`src/rtl/sbox_lookup_sequencer.sv`:
```
// -----------------------------------------------------------------------------
// sbox_lookup_sequencer
//
// Purpose:
//   Area-reduced DES round helper. A single external S-box lookup port (S1..S8
//   selected by sb_sel) is time-shared across the eight 6-bit slices of the
//   48-bit key-mixed word. The eight 4-bit results are assembled into the
//   32-bit substitution output that feeds the P-permutation. At most one word
//   is in flight; the block walks IDLE -> RUN -> DONE -> IDLE.
//
// Parameters:
//   LOOKUP_LAT  cycles from sb_sel/sb_in driven to sb_out valid (0 or 1)
//
// Ports:
//   clk        in   1   clock, all state on rising edge
//   rst        in   1   asynchronous, active-high reset
//   in_valid   in   1   in_data valid
//   in_ready   out  1   block can accept in_data (high only in IDLE)
//   in_data    in   48  key-mixed word; slice k = in_data[47-6k -: 6]
//   sb_sel     out  3   S-box index for the current lookup (0 = S1 .. 7 = S8)
//   sb_in      out  6   6-bit lookup input for S-box sb_sel
//   sb_out     in   4   lookup result, valid LOOKUP_LAT cycles after sb_sel/sb_in
//   out_valid  out  1   out_data valid
//   out_ready  in   1   downstream accepts out_data
//   out_data   out  32  result; S(k+1) nibble at out_data[31-4k -: 4]
//   busy       out  1   high in RUN or DONE
// -----------------------------------------------------------------------------
module sbox_lookup_sequencer #(
    parameter int LOOKUP_LAT = 0
) (
    input  logic        clk,
    input  logic        rst,
    input  logic        in_valid,
    output logic        in_ready,
    input  logic [47:0] in_data,
    output logic [2:0]  sb_sel,
    output logic [5:0]  sb_in,
    input  logic [3:0]  sb_out,
    output logic        out_valid,
    input  logic        out_ready,
    output logic [31:0] out_data,
    output logic        busy
);

    localparam logic [1:0] ST_IDLE = 2'd0;
    localparam logic [1:0] ST_RUN  = 2'd1;
    localparam logic [1:0] ST_DONE = 2'd2;

    // With a registered S-box the result for a lookup arrives one cycle after
    // it is issued, so captures trail issues by one cycle.
    localparam bit LAT_REG = (LOOKUP_LAT == 32'sd1);

    generate
        if ((LOOKUP_LAT != 32'sd0) && (LOOKUP_LAT != 32'sd1)) begin : g_bad_lookup_lat
            $error("sbox_lookup_sequencer: LOOKUP_LAT must be 0 or 1");
        end
    endgenerate

    // -------------------------------------------------------------------------
    // Helper functions
    // -------------------------------------------------------------------------

    // Return 6-bit slice idx of the word; slice 0 sits at the MSB end.
    function automatic logic [5:0] slice_f(input logic [47:0] word,
                                           input logic [2:0]  idx);
        logic [47:0] shifted;
        shifted = word << ({3'b000, idx} * 6'd6);
        return shifted[47:42];
    endfunction

    // Replace nibble idx of data (nibble 0 at the MSB end) with nib.
    function automatic logic [31:0] put_nibble_f(input logic [31:0] data,
                                                 input logic [2:0]  idx,
                                                 input logic [3:0]  nib);
        logic [31:0] mask;
        logic [31:0] val;
        mask = 32'hF000_0000 >> ({2'b00, idx} * 5'd4);
        val  = {nib, 28'h000_0000} >> ({2'b00, idx} * 5'd4);
        return (data & ~mask) | val;
    endfunction

    // -------------------------------------------------------------------------
    // State
    // -------------------------------------------------------------------------
    logic [1:0]  state_q,     state_d;
    logic [47:0] word_q,      word_d;
    // Issue count runs 0..8; bit 3 set means all eight lookups have been issued.
    logic [3:0]  issue_cnt_q, issue_cnt_d;
    logic [2:0]  cap_idx_q,   cap_idx_d;
    // Set in the cycle after a lookup was issued; only meaningful when LAT_REG.
    logic        pend_q,      pend_d;
    logic [31:0] out_data_q,  out_data_d;
    logic        out_valid_q, out_valid_d;
    logic        in_ready_q,  in_ready_d;
    logic        busy_q,      busy_d;

    logic        issuing_s;
    logic        cap_en_s;

    // Issue qualifier and capture strobe; sb_out is looked at only when cap_en_s.
    always_comb begin
        issuing_s = (state_q == ST_RUN) && !issue_cnt_q[3];
        if (LAT_REG) begin
            cap_en_s = (state_q == ST_RUN) && pend_q;
        end else begin
            cap_en_s = issuing_s;
        end
    end

    // Lookup port drive: current slice while issuing, zero otherwise.
    always_comb begin
        sb_sel = 3'd0;
        sb_in  = 6'd0;
        if (issuing_s) begin
            sb_sel = issue_cnt_q[2:0];
            sb_in  = slice_f(word_q, issue_cnt_q[2:0]);
        end else begin
            sb_sel = 3'd0;
            sb_in  = 6'd0;
        end
    end

    // Next-state logic for the FSM, counters and result register.
    always_comb begin
        state_d     = state_q;
        word_d      = word_q;
        issue_cnt_d = issue_cnt_q;
        cap_idx_d   = cap_idx_q;
        pend_d      = 1'b0;
        out_data_d  = out_data_q;
        out_valid_d = out_valid_q;
        in_ready_d  = in_ready_q;
        busy_d      = busy_q;

        case (state_q)
            ST_IDLE: begin
                if (in_valid && in_ready_q) begin
                    // New word: previous result is dropped so stale nibbles
                    // never show through during RUN.
                    word_d      = in_data;
                    issue_cnt_d = 4'd0;
                    cap_idx_d   = 3'd0;
                    out_data_d  = 32'h0000_0000;
                    out_valid_d = 1'b0;
                    in_ready_d  = 1'b0;
                    busy_d      = 1'b1;
                    state_d     = ST_RUN;
                end else begin
                    state_d = ST_IDLE;
                end
            end

            ST_RUN: begin
                if (issuing_s) begin
                    issue_cnt_d = issue_cnt_q + 4'd1;
                end else begin
                    issue_cnt_d = issue_cnt_q;
                end
                pend_d = issuing_s;

                if (cap_en_s) begin
                    out_data_d = put_nibble_f(out_data_q, cap_idx_q, sb_out);
                    cap_idx_d  = cap_idx_q + 3'd1;
                    if (cap_idx_q == 3'd7) begin
                        out_valid_d = 1'b1;
                        state_d     = ST_DONE;
                    end else begin
                        state_d = ST_RUN;
                    end
                end else begin
                    state_d = ST_RUN;
                end
            end

            ST_DONE: begin
                // Result stays frozen until the downstream takes it.
                if (out_ready) begin
                    out_valid_d = 1'b0;
                    in_ready_d  = 1'b1;
                    busy_d      = 1'b0;
                    state_d     = ST_IDLE;
                end else begin
                    state_d = ST_DONE;
                end
            end

            default: begin
                // Unreachable encoding: fall back to a clean idle state.
                state_d     = ST_IDLE;
                issue_cnt_d = 4'd0;
                cap_idx_d   = 3'd0;
                out_data_d  = 32'h0000_0000;
                out_valid_d = 1'b0;
                in_ready_d  = 1'b1;
                busy_d      = 1'b0;
            end
        endcase
    end

    // State and datapath registers; reset empties the block and discards any
    // partial result.
    always_ff @(posedge clk or posedge rst) begin
        if (rst) begin
            state_q     <= ST_IDLE;
            word_q      <= 48'h0000_0000_0000;
            issue_cnt_q <= 4'd0;
            cap_idx_q   <= 3'd0;
            pend_q      <= 1'b0;
            out_data_q  <= 32'h0000_0000;
            out_valid_q <= 1'b0;
            in_ready_q  <= 1'b1;
            busy_q      <= 1'b0;
        end else begin
            state_q     <= state_d;
            word_q      <= word_d;
            issue_cnt_q <= issue_cnt_d;
            cap_idx_q   <= cap_idx_d;
            pend_q      <= pend_d;
            out_data_q  <= out_data_d;
            out_valid_q <= out_valid_d;
            in_ready_q  <= in_ready_d;
            busy_q      <= busy_d;
        end
    end

    assign in_ready  = in_ready_q;
    assign out_valid = out_valid_q;
    assign out_data  = out_data_q;
    assign busy      = busy_q;

endmodule

```
`config.mk`:
```
export PLATFORM = asap7
export DESIGN_NAME = sbox_lookup_sequencer
export DESIGN_NICKNAME = d
export VERILOG_FILES = /design/src/rtl/sbox_lookup_sequencer.sv
export SDC_FILE = /design/constraint.sdc
export NUM_CORES = 1
export LEC_CHECK = 0
export BUFFER_PORTS_ARGS = -buffer_cell BUFx4_ASAP7_75t_R
export CORE_MARGIN = 2
export CORE_UTILIZATION = 50
export CORNER = TC
export DETAILED_ROUTE_END_ITERATION = 8
export PLACE_DENSITY = 0.74
export SLEW_MARGIN = 20
export SYNTH_ARGS = -nofsm -noshare
export SYNTH_HDL_FRONTEND = slang
export SYNTH_SLANG_ARGS = --single-unit
```
`constraint.sdc`:
```
# times in ps, capacitances in fF
create_clock -name clk -period 620 [get_ports clk]
set_input_delay 62 -clock clk [delete_from_list [all_inputs] [get_ports clk]]
set_output_delay 62 -clock clk [all_outputs]
set_load 5 [all_outputs]
```
==> flow_summary.ini, run 1 <==
[grt]
grt.m3_usage_pct = 14.0
globalRoute.totalOverflow = 0
number_of_global_route_vias_before_repair = 4351
grt_start_max_net_pins = 101
gr-max-usage-layer = M2
grtUsageTotal_pct = 7.22
groute.layer.m2.usage_pct = 15.4
grt_first_pass_wirelength_mm = 2.29
grt.m4_usage_pct = 2.78

[yosys]
sequential_element_share_of_the_synthesized_area_pct = 52.0
post_synth_inst_count = 460
synth_top_area_share_pct = 52.0
synthDominantAreaCellType = DFFASRHQNx1
yosys_warnings = 1
synth_seq_cells = 92
synth_common_cells = DFFASRHQNx1 (92), NAND2x1 (66), INVx1 (65), OA21x2 (57), AO32x1 (34)
synth_async_sr_flop_share_pct = 100
yosysUniqueCellTypes = 25
yosys.cell_count.top_type = DFFASRHQNx1
syn_avg_cell_area_um2 = 0.146
synth-main-ff-cell = DFFASRHQNx1
syn_area_um2 = 67.1
post_synth_main_area_contributors = DFFASRHQNx1 (52%), OA21x2 (8.7%), NAND2x1 (8.6%)

[layout]
layout-drive-gt1-share_pct = 33.5
final_net_count = 690
num_antenna_cells = 0
stdcell_area_um2 = 83.3
area_growth_pct = 24.1
num-fill-cells = 733

[sta]
final_min_period_over_clock_period_pct = 84.5
slew_violations = 0
report.final.hold_viol_count = 0
rsz0062_at_grt = no
timing.fmax_mhz = 1910
max_slew.worst_pin.slew_ps = 227
fin_crit_ps = 524
report.final.setup_viol = 0
max-slew-margin-rel_pct = 29.2
fin_worst_skew_ps = 3.98
timing.setup.tns_ps = 0
final_ws_setup_ps = 96.3

[floorplan]
coreArea_um2 = 130
die_area_um2 = 243
floorplan.rows = 42
die_height_um = 15.6
boundaryPins = 100
starting_density_pct = 51.5
dieWidth_um = 15.6

[critical_path]
cp.required_ps = 558
timing.critical_path.to_type = primary output
setup.worst_path.class = flip-flop to primary output
critPathArrivalTime_ps = 462
crit_fanout = 21
timing.critical_path.from_type = flip-flop

[clock_network]
cts_root_buffer = BUFx4
worstSkewPairLatency_ps = 65
tritoncts = done
cts_made_buffers = 9
cts.sink_count = 92
cts_repair_resize_count = 0
postCtsHoldBufs = 0
cts.htree.levels = 3
cts.reportedPaths.clkPinSlew_ps = 30
cts_post_setup_buffers_inserted = 0
cts-root-to-sink-buffers = 2

[placement]
placement.cell_area_um2 = 81.6
place_hpwl_mm = 1.08
place.port_buffers = 99
detailedPlace.worstSlack_ps = 177
gp_congestion = 0.560

[status]
status = completed

[detailed_routing]
detail_route_antenna_nets = 0
drt_first_iter_violations = 106
detail_route.drc_violations = 0
routed-via-count = 4871
route.detailed.wl_per_inst_um = 2.00
drt-vias-per-instance = 6.74
drt-pass1-iter-count = 4
totalWireLength_mm = 1.45

[power]
static-leakage-power_nw = 59.5
maximum_resistive_drop_on_vdd_mv = 3.11
power-per-cell-area_nw_per_um2 = 10000

[flow_run]
max-cap-violations = 0

[worst_hold_path]
hold_path.class = primary input to flip-flop
==> final timing paths <==
check | from | to | slack (ps) | depth (start not counted)
worst min register to register | out_valid$_DFFE_PP0P_ | out_valid$_DFFE_PP0P_ | 56 | 1
min in group asynchronous | rst | out_data[5]$_DFFE_PP0P_ | 33 | 2
worst max-delay path | issue_cnt_q[1]$_DFFE_PP0P_ | sb_in[5] | 96 | 6
worst max register to register | state_q[1]$_DFF_PP0_ | out_data[24]$_DFFE_PP0P_ | 262 | 6
max in group asynchronous | rst | word_q[3]$_DFFE_PP0P_ | 463 | 3
worst min-delay path | in_data[4] | word_q[4]$_DFFE_PP0P_ | 20 | 2
==> placed cells by master (no fill, tap or decap), drive strengths merged <==
cell and instances:
AND2 20, AND3 15, AND4 4, AO21 26, AO22 4, AO32 34, AO33 1, AOI211 2
AOI22 2, AOI221 1, BUF 116, DFFASRHQN 92, INV 68, NAND2 66, NOR2 4, NOR3 1
OA21 57, OA211 14, OAI21 3, OR2 2, OR3 13, OR4 2, TIEHI 92
==> worst max-delay path: stages (launching register included) <==
cell and delay [ps]:
DFFASRHQNx1 126, INVx1 80, OA211x2 68, OA21x2 24
OA211x2 31, OR3x1 30, BUFx4 33
==> where the power goes <==
part	total (W)	internal (W)	switching [W]	leakage [nW]
combinational	0.000410	0.000209	0.000201	41.8
clock	0.000101	0.0000435	0.0000576	2.01
sequential	0.000322	0.000260	0.0000616	15.7
==> logic make-up after synthesis <==
group / synth area share, %
flip-flops: 52.0
buffers and inverters: 7.93
AND/OR/NAND/NOR: 16.9
other: 0.0652
AO/OA/AOI/OAI: 23.2
==> per-stage QoR <==
stage / hold WS, ps / instances / total power [W] / utilization, %
global placement: 57.4 / 707 / 0.000732 / 62.6
detailed placement: 57.5 / 707 / 0.000736 / 62.6
finish: 20.1 / 723 / 0.000833 / 63.9
CTS: 19.9 / 723 / 0.000835 / 63.9
global route: 15.7 / 723 / 0.000863 / 63.9
floorplan: 55.0 / 551 / 0.000658 / -
==> registers in the layout, indices dropped and copies added (netlist names) <==
register and count:
busy 1, cap_idx_q 3, in_ready 1, issue_cnt_q 4, out_data 32, out_valid 1, state_q 2, word_q 48
==> metal layers <==
layer	vias up	routed length, µm
M7	-	0
M6	0	0
M5	0	82
M4	70	143
M3	306	705
M2	2673	514
M1	1822	-
==> cell type report <==
type / count / area [µm²] / area share [%]
timing repair buffer: 103 / 10.5 / 12.6
inverter: 65 / 2.87 / 3.45
clock inverter: 3 / 0.233 / 0.280
clock buffer: 13 / 1.44 / 1.73
multi-input combinational: 271 / 26.9 / 32.3
tie: 92 / 4.02 / 4.83
sequential: 92 / 34.9 / 41.9
tap: 84 / 2.45 / 2.94
No activity file was read; power rests on OpenSTA's default activity.
==> inputs of run 2 (changes only) <==
Settings changed: ABC_AREA set to 1, PLACE_DENSITY 0.74 to 0.76.
Clock period 620 ps to 460 ps, I/O delays scaled along.
==> run 2 against run 1 <==
Effect of this change:
- final cell count rose by 20%
- total power rose by 100%
- via count rose by 14%
- cell area rose by 16%
- hold slack got worse by 16 ps
- global-route usage rose by 0.13 points
- synthesized cell count rose by 21%
==> flow_summary.ini, run 2 <==
[status]
status = completed

[power]
static-leakage-power_nw = 64.5
clock_power_share_pct = 8.2
power.combinational.fraction_pct = 63.6
report.power.total_w = 0.00168
internal_power_w = 0.000857
power.sequential.fraction_pct = 28.1
netSwitchingFraction_pct = 49.0
total_switching_power_w = 0.000824
power-per-cell-area_nw_per_um2 = 17500
maximum_resistive_drop_on_vdd_mv = 4.63

[floorplan]
die_area_um2 = 271
coreArea_um2 = 150
starting_density_pct = 51.6
die_height_um = 16.5
boundaryPins = 100
floorplan.rows = 45
dieWidth_um = 16.5

[clock_network]
cts.htree.levels = 3
cts_repair_resize_count = 0
cts_root_buffer = BUFx4
cts.sink_count = 92
cts_made_buffers = 9
worstSkewPairLatency_ps = 67
cts.reportedPaths.clkPinSlew_ps = 27
cts-root-to-sink-buffers = 2
tritoncts = done

[grt]
grt.m4_usage_pct = 3.11
gr-max-usage-layer = M2
grt_first_pass_wirelength_mm = 2.58
globalRoute.totalOverflow = 0
grtUsageTotal_pct = 7.35
groute.layer.m2.usage_pct = 16.0
grt.m3_usage_pct = 14.6
grt_start_max_net_pins = 83
number_of_global_route_vias_before_repair = 5026

[placement]
placedCellCount = 814
place_hpwl_mm = 1.25
place.port_buffers = 99
gp_congestion = 0.633
placement.cell_area_um2 = 91.9

[critical_path]
crit-reg2reg-capture = word_q[30]$_DFFE_PP0P_
timing.critical_path.from = issue_cnt_q[1]$_DFFE_PP0P_
critical_path.cell_chain = XNOR2x2 -> NOR2x1 -> OAI21x1 -> AOI21x1 -> OAI21x1 -> AOI21x1 -> BUFx4
timing.critical_path.to_type = primary output
ff2ff_path_depth = 5
setup.worst_path.class = flip-flop to primary output
cp.required_ps = 414
critPathArrivalTime_ps = 394
cp_slowest_cell = DFFASRHQNx1
reg2reg_from = state_q[1]$_DFF_PP0_
timing.critical_path.from_type = flip-flop
endpoint = sb_in[5]
crit_fanout = 17
crit_path_max_incr_delay_ps = 109
regToRegSetupSlack_ps = 157

[yosys]
syn_area_um2 = 77.5
post_synth_inst_count = 555
sequential_element_share_of_the_synthesized_area_pct = 45.0
synth_top_area_share_pct = 45.0
syn_avg_cell_area_um2 = 0.140
synth-main-ff-cell = DFFASRHQNx1
yosys.cell_count.top_type = NOR2x1
synth_seq_cells = 92
post_synth_main_area_contributors = DFFASRHQNx1 (45%), NOR2x1 (11%), AO21x1 (6.8%)
yosys_warnings = 1
synthDominantAreaCellType = DFFASRHQNx1
synth_async_sr_flop_share_pct = 100
yosysUniqueCellTypes = 29
synth_common_cells = NOR2x1 (98), DFFASRHQNx1 (92), INVx1 (72), AO21x1 (60), NAND2x1 (47)

[layout]
largest_register_ffs = 48
mostFrequentLayoutCells = BUFx4 (108), NOR2x1 (98), DFFASRHQNx1 (92), TIEHIx1 (92), INVx1 (71)
num_antenna_cells = 0
final_cell_count_no_fill = 866
final_net_count = 827
regMostFlops = word_q
layout-drive-gt1-share_pct = 25.8
num-fill-cells = 783
mostFrequentLayoutCell = BUFx4
stdcell_area_um2 = 96.3
area_growth_pct = 24.2

[detailed_routing]
route.detailed.wl_per_inst_um = 1.86
totalWireLength_mm = 1.61
detail_route.drc_violations = 0
drt-pass1-iter-count = 4
routed-via-count = 5541
drt-vias-per-instance = 6.40
detail_route_antenna_nets = 0
drt_first_iter_violations = 104

[sta]
max_slew.worst_pin.slew_ps = 235
report.final.hold_viol_count = 0
rsz0062_at_grt = no
slew_violations = 0
fin_worst_skew_ps = 4.58
report.final.setup_viol = 0
final_min_period_over_clock_period_pct = 95.7
hold_ws_ps = 3.93
fin_crit_ps = 440
max-slew-margin-rel_pct = 26.7
timing.fmax_mhz = 2270
timing.setup.tns_ps = 0

[worst_hold_path]
hold_path.class = primary input to flip-flop

[flow_run]
max-cap-violations = 0
## run 2: changes by cell type after synthesis, sizes merged, moves of 31 or more
cell and change:
OAI22 +33, AO32 -34, AO21 +34, OAI21 +31, NOR2 +95, OA21 -37
## run 2: power by group through the flow
stage	logic, W	registers, W	clock network (W)
finish	0.00107	0.000473	0.000139
global route	0.00112	0.000481	0.000147
CTS	0.00106	0.000479	0.000140
detailed placement	0.00106	0.000486	0
floorplan	0.000928	0.000458	0
global placement	0.00105	0.000484	0
## run 2: cell families after synthesis
group                  synth area share (%)
AO/OA/AOI/OAI                          25.7
XOR/XNOR                              0.884
buffers and inverters                  8.86
flip-flops                             45.0
other                                0.0564
AND/OR/NAND/NOR                        19.5
## run 2: how the worst min path moves through the flow
stage | startpoint | to | slack [ps] | cells after the start
detailed placement | out_data[16]$_DFFE_PP0P_ | out_data[16]$_DFFE_PP0P_ | 56 | 1
finish | in_data[34] | word_q[34]$_DFFE_PP0P_ | 4 | 2
global route | in_data[36] | word_q[36]$_DFFE_PP0P_ | 0.04 | 2
floorplan | in_data[39] | word_q[39]$_DFFE_PP0P_ | 54 | 1
CTS | in_data[1] | word_q[1]$_DFFE_PP0P_ | 1 | 2
global placement | out_data[7]$_DFFE_PP0P_ | out_data[7]$_DFFE_PP0P_ | 55 | 1
## run 2: stage by stage
stage / setup WS (ps) / util [%]
floorplan: 62.9 / -
global placement: 99.0 / 61.1
detailed placement: 91.3 / 61.1
CTS: 14.2 / 62.3
global route: 4.03 / 64.1
finish: 20.0 / 64.1
## run 2: repair_timing
action | 4_1_cts | 5_1_grt
hold buffers | 0 | 34
setup buffers | 0 | 2
endpoints found under the setup margin | 0 | 3
endpoints found under the hold margin | 0 | 34
## run 2: final cells by class
type | instances | area (µm²) | share of cell area (%)
Clock buffer | 11 | 1.30 | 1.35
Clock inverter | 5 | 0.408 | 0.424
Inverter | 77 | 3.50 | 3.63
Multi-Input combinational cell | 354 | 35.7 | 37.1
Sequential cell | 92 | 34.9 | 36.2
Tap cell | 90 | 2.62 | 2.73
Tie cell | 92 | 4.02 | 4.18
Timing Repair Buffer | 145 | 13.8 | 14.3
## run 2: critical path: cells and delay by family (launching register included)
| family | cells | cell delay [ps] |
|---|---|---|
| and+or+nand+nor | 1 | 31 |
| AOI/OAI and AO/OA | 4 | 64 |
| buffers and inverters | 1 | 34 |
| DFF | 1 | 109 |
| xor gates and xnor gates | 1 | 80 |
## run 2: routing by layer
metal / wire [µm] / share of wire [%]
M4: 164 / 10
M7: 4 / 0.25
M5: 70 / 4.4
M3: 787 / 49
M2: 579 / 36
M6: 0 / 0
==> inputs of run 3 (changes only) <==
==> constraint.sdc (replaced) <==
# times in ps, capacitances in fF
create_clock -name clk -period 460 [get_ports clk]
set_input_delay 138 -clock clk [delete_from_list [all_inputs] [get_ports clk]]
set_output_delay 138 -clock clk [all_outputs]
set_load 5 [all_outputs]
==> run 3 against run 2 <==
Effect of this change:
- the flow now finishes with violations (setup timing)
- first-iteration DRC count is 17% lower
- clock skew is 0.32 ps lower
- register-to-register slack hardly changed
- sequential cell count stayed put
- count of clock-buffer cells in the layout stayed put
- largest power group unchanged
- highest routed layer is now M5
==> flow_summary.ini, run 3 (synthesis gave the netlist of run 2 again) <==
[sta]
timing.fmax_mhz = 2120
report.final.setup_viol = 5
report.final.hold_viol_count = 0
slew_violations = 0
fin_crit_ps = 471
final_ws_setup_ps = -10.6
fin_worst_skew_ps = 4.27
timing.setup.tns_ps = -46.9
rsz0062_at_grt = yes
max_slew.worst_pin.slew_ps = 153
max-slew-margin-rel_pct = 52.3
final_min_period_over_clock_period_pct = 102

[floorplan]
starting_density_pct = 51.6
coreArea_um2 = 150
dieWidth_um = 16.5
die_height_um = 16.5
boundaryPins = 100
die_area_um2 = 271
floorplan.rows = 45

[clock_network]
postCtsHoldBufs = 0
cts.reportedPaths.clkPinSlew_ps = 29
cts_made_buffers = 9
cts.htree.levels = 3
worstSkewPairLatency_ps = 67
tritoncts = done
cts_root_buffer = BUFx4
cts-root-to-sink-buffers = 2
cts.sink_count = 92

[power]
static-leakage-power_nw = 70.2
report.power.total_w = 0.00185
maximum_resistive_drop_on_vdd_mv = 4.58
power-per-cell-area_nw_per_um2 = 18500

[layout]
final_cell_count_no_fill = 865
mostFrequentLayoutCells = BUFx4 (102), NOR2x1 (97), DFFASRHQNx1 (92), TIEHIx1 (92), INVx1 (70)
area_growth_pct = 28.5
layout-drive-gt1-share_pct = 28.0
regMostFlops = word_q
mostFrequentLayoutCell = BUFx4
final_net_count = 826
largest_register_ffs = 48
num_antenna_cells = 0

[critical_path]
critPathArrivalTime_ps = 333
critical_path.cell_chain = BUFx3 -> INVx5 -> BUFx6f -> NAND2x1 -> NAND2x1 -> NOR2x1 -> OAI21x1 -> AOI21x1 -> OAI21x1 -> AOI21x1 -> BUFx6f
cp.required_ps = 322
timing.critical_path.from_type = flip-flop
crit_path_max_incr_delay_ps = 74
timing.critical_path.to_type = primary output
ff2ff_path_depth = 5
cp_num_buf_inv = 4
crit_fanout = 6
cp_slowest_cell = DFFASRHQNx1
stages_on_the_worst_setup_path = 11
regToRegSetupSlack_ps = 158
setup.worst_path.class = flip-flop to primary output
timing.critical_path.max_delay_family = buffers and inverters

[detailed_routing]
drt-vias-per-instance = 6.48
drt-pass1-iter-count = 4
wirelength_m2_um = 585
drt_first_iter_violations = 86
detail_route.drc_violations = 0
totalWireLength_mm = 1.70
m3RoutedLength_um = 851
route.detailed.wl_per_inst_um = 1.97
m4RoutedLength_um = 182
detail_route_antenna_nets = 0
routed-via-count = 5608

[flow_run]
max-cap-violations = 0

[grt]
grtUsageTotal_pct = 7.73
globalRoute.totalOverflow = 0
number_of_global_route_vias_before_repair = 5322
grt_start_max_net_pins = 45
grt_first_pass_wirelength_mm = 2.70

[worst_hold_path]
hold-path-cell-count = 1
hold_path.class = flip-flop to flip-flop

[placement]
gp_congestion = 0.572
place_hpwl_mm = 1.31
place.port_buffers = 99
placedCellCount = 826

[status]
violations = setup timing
status = finished, violations left
==> run 3: per-layer routing <==
layer | vias to the layer above | track usage (%) | part of all wire [%]
M1 | 2131 | - | -
M2 | 3085 | 16.2 | 34
M3 | 324 | 15.8 | 50
M4 | 68 | 2.77 | 11
M5 | 0 | 3.03 | 4.8
M6 | 0 | 0 | 0
M7 | - | 0 | 0
==> run 3: timing repair <==
item                       CTS  global route
setup buffers               15             6
pin swaps                   18             9
resized for setup           48             3
setup endpoints to repair    6             6
cloned                       2             0
==> run 3: through the flow <==
stage | hold WS (ps) | setup slack, ps | instance area, µm² | utilization [%]
global route | 56.6 | -27.8 | 99.6 | 66.3
global placement | 55.6 | 21.1 | 93.2 | 62.0
finish | 54.8 | -10.6 | 99.6 | 66.3
detailed placement | 56.4 | 17.5 | 93.2 | 62.0
CTS | 55.3 | -11.1 | 98.9 | 65.8
floorplan | 54.0 | 71.5 | 81.5 | -
==> run 3: area by class of cell <==
type                    instances  area (µm²)
fillers                       788        50.6
clock inverters                 5       0.700
multi-input cells             354        36.7
inverters                      77        3.54
flip-flops and latches         92        34.9
clock buffers                  11        1.33
repair buffers                144        15.8
tie cells                      92        4.02
well taps                      90        2.62
==> run 3: worst paths after layout <==
kind,end,startpoint
setup reg to reg,word_q[35]$_DFFE_PP0P_,state_q[1]$_DFF_PP0_
hold / removal,out_data[7]$_DFFE_PP0P_,out_data[7]$_DFFE_PP0P_
max in group asynchronous,word_q[39]$_DFFE_PP0P_,rst
min in group asynchronous,out_data[10]$_DFFE_PP0P_,rst
hold reg to reg,out_data[7]$_DFFE_PP0P_,out_data[7]$_DFFE_PP0P_
setup / recovery,sb_in[5],issue_cnt_q[0]$_DFFE_PP0P_
==> run 3: report_power, final <==
part	switching [W]	internal, W	leakage [nW]
sequential	0.000106	0.000368	15.1
combinational	0.000688	0.000538	52.9
clock	0.0000874	0.0000600	2.29
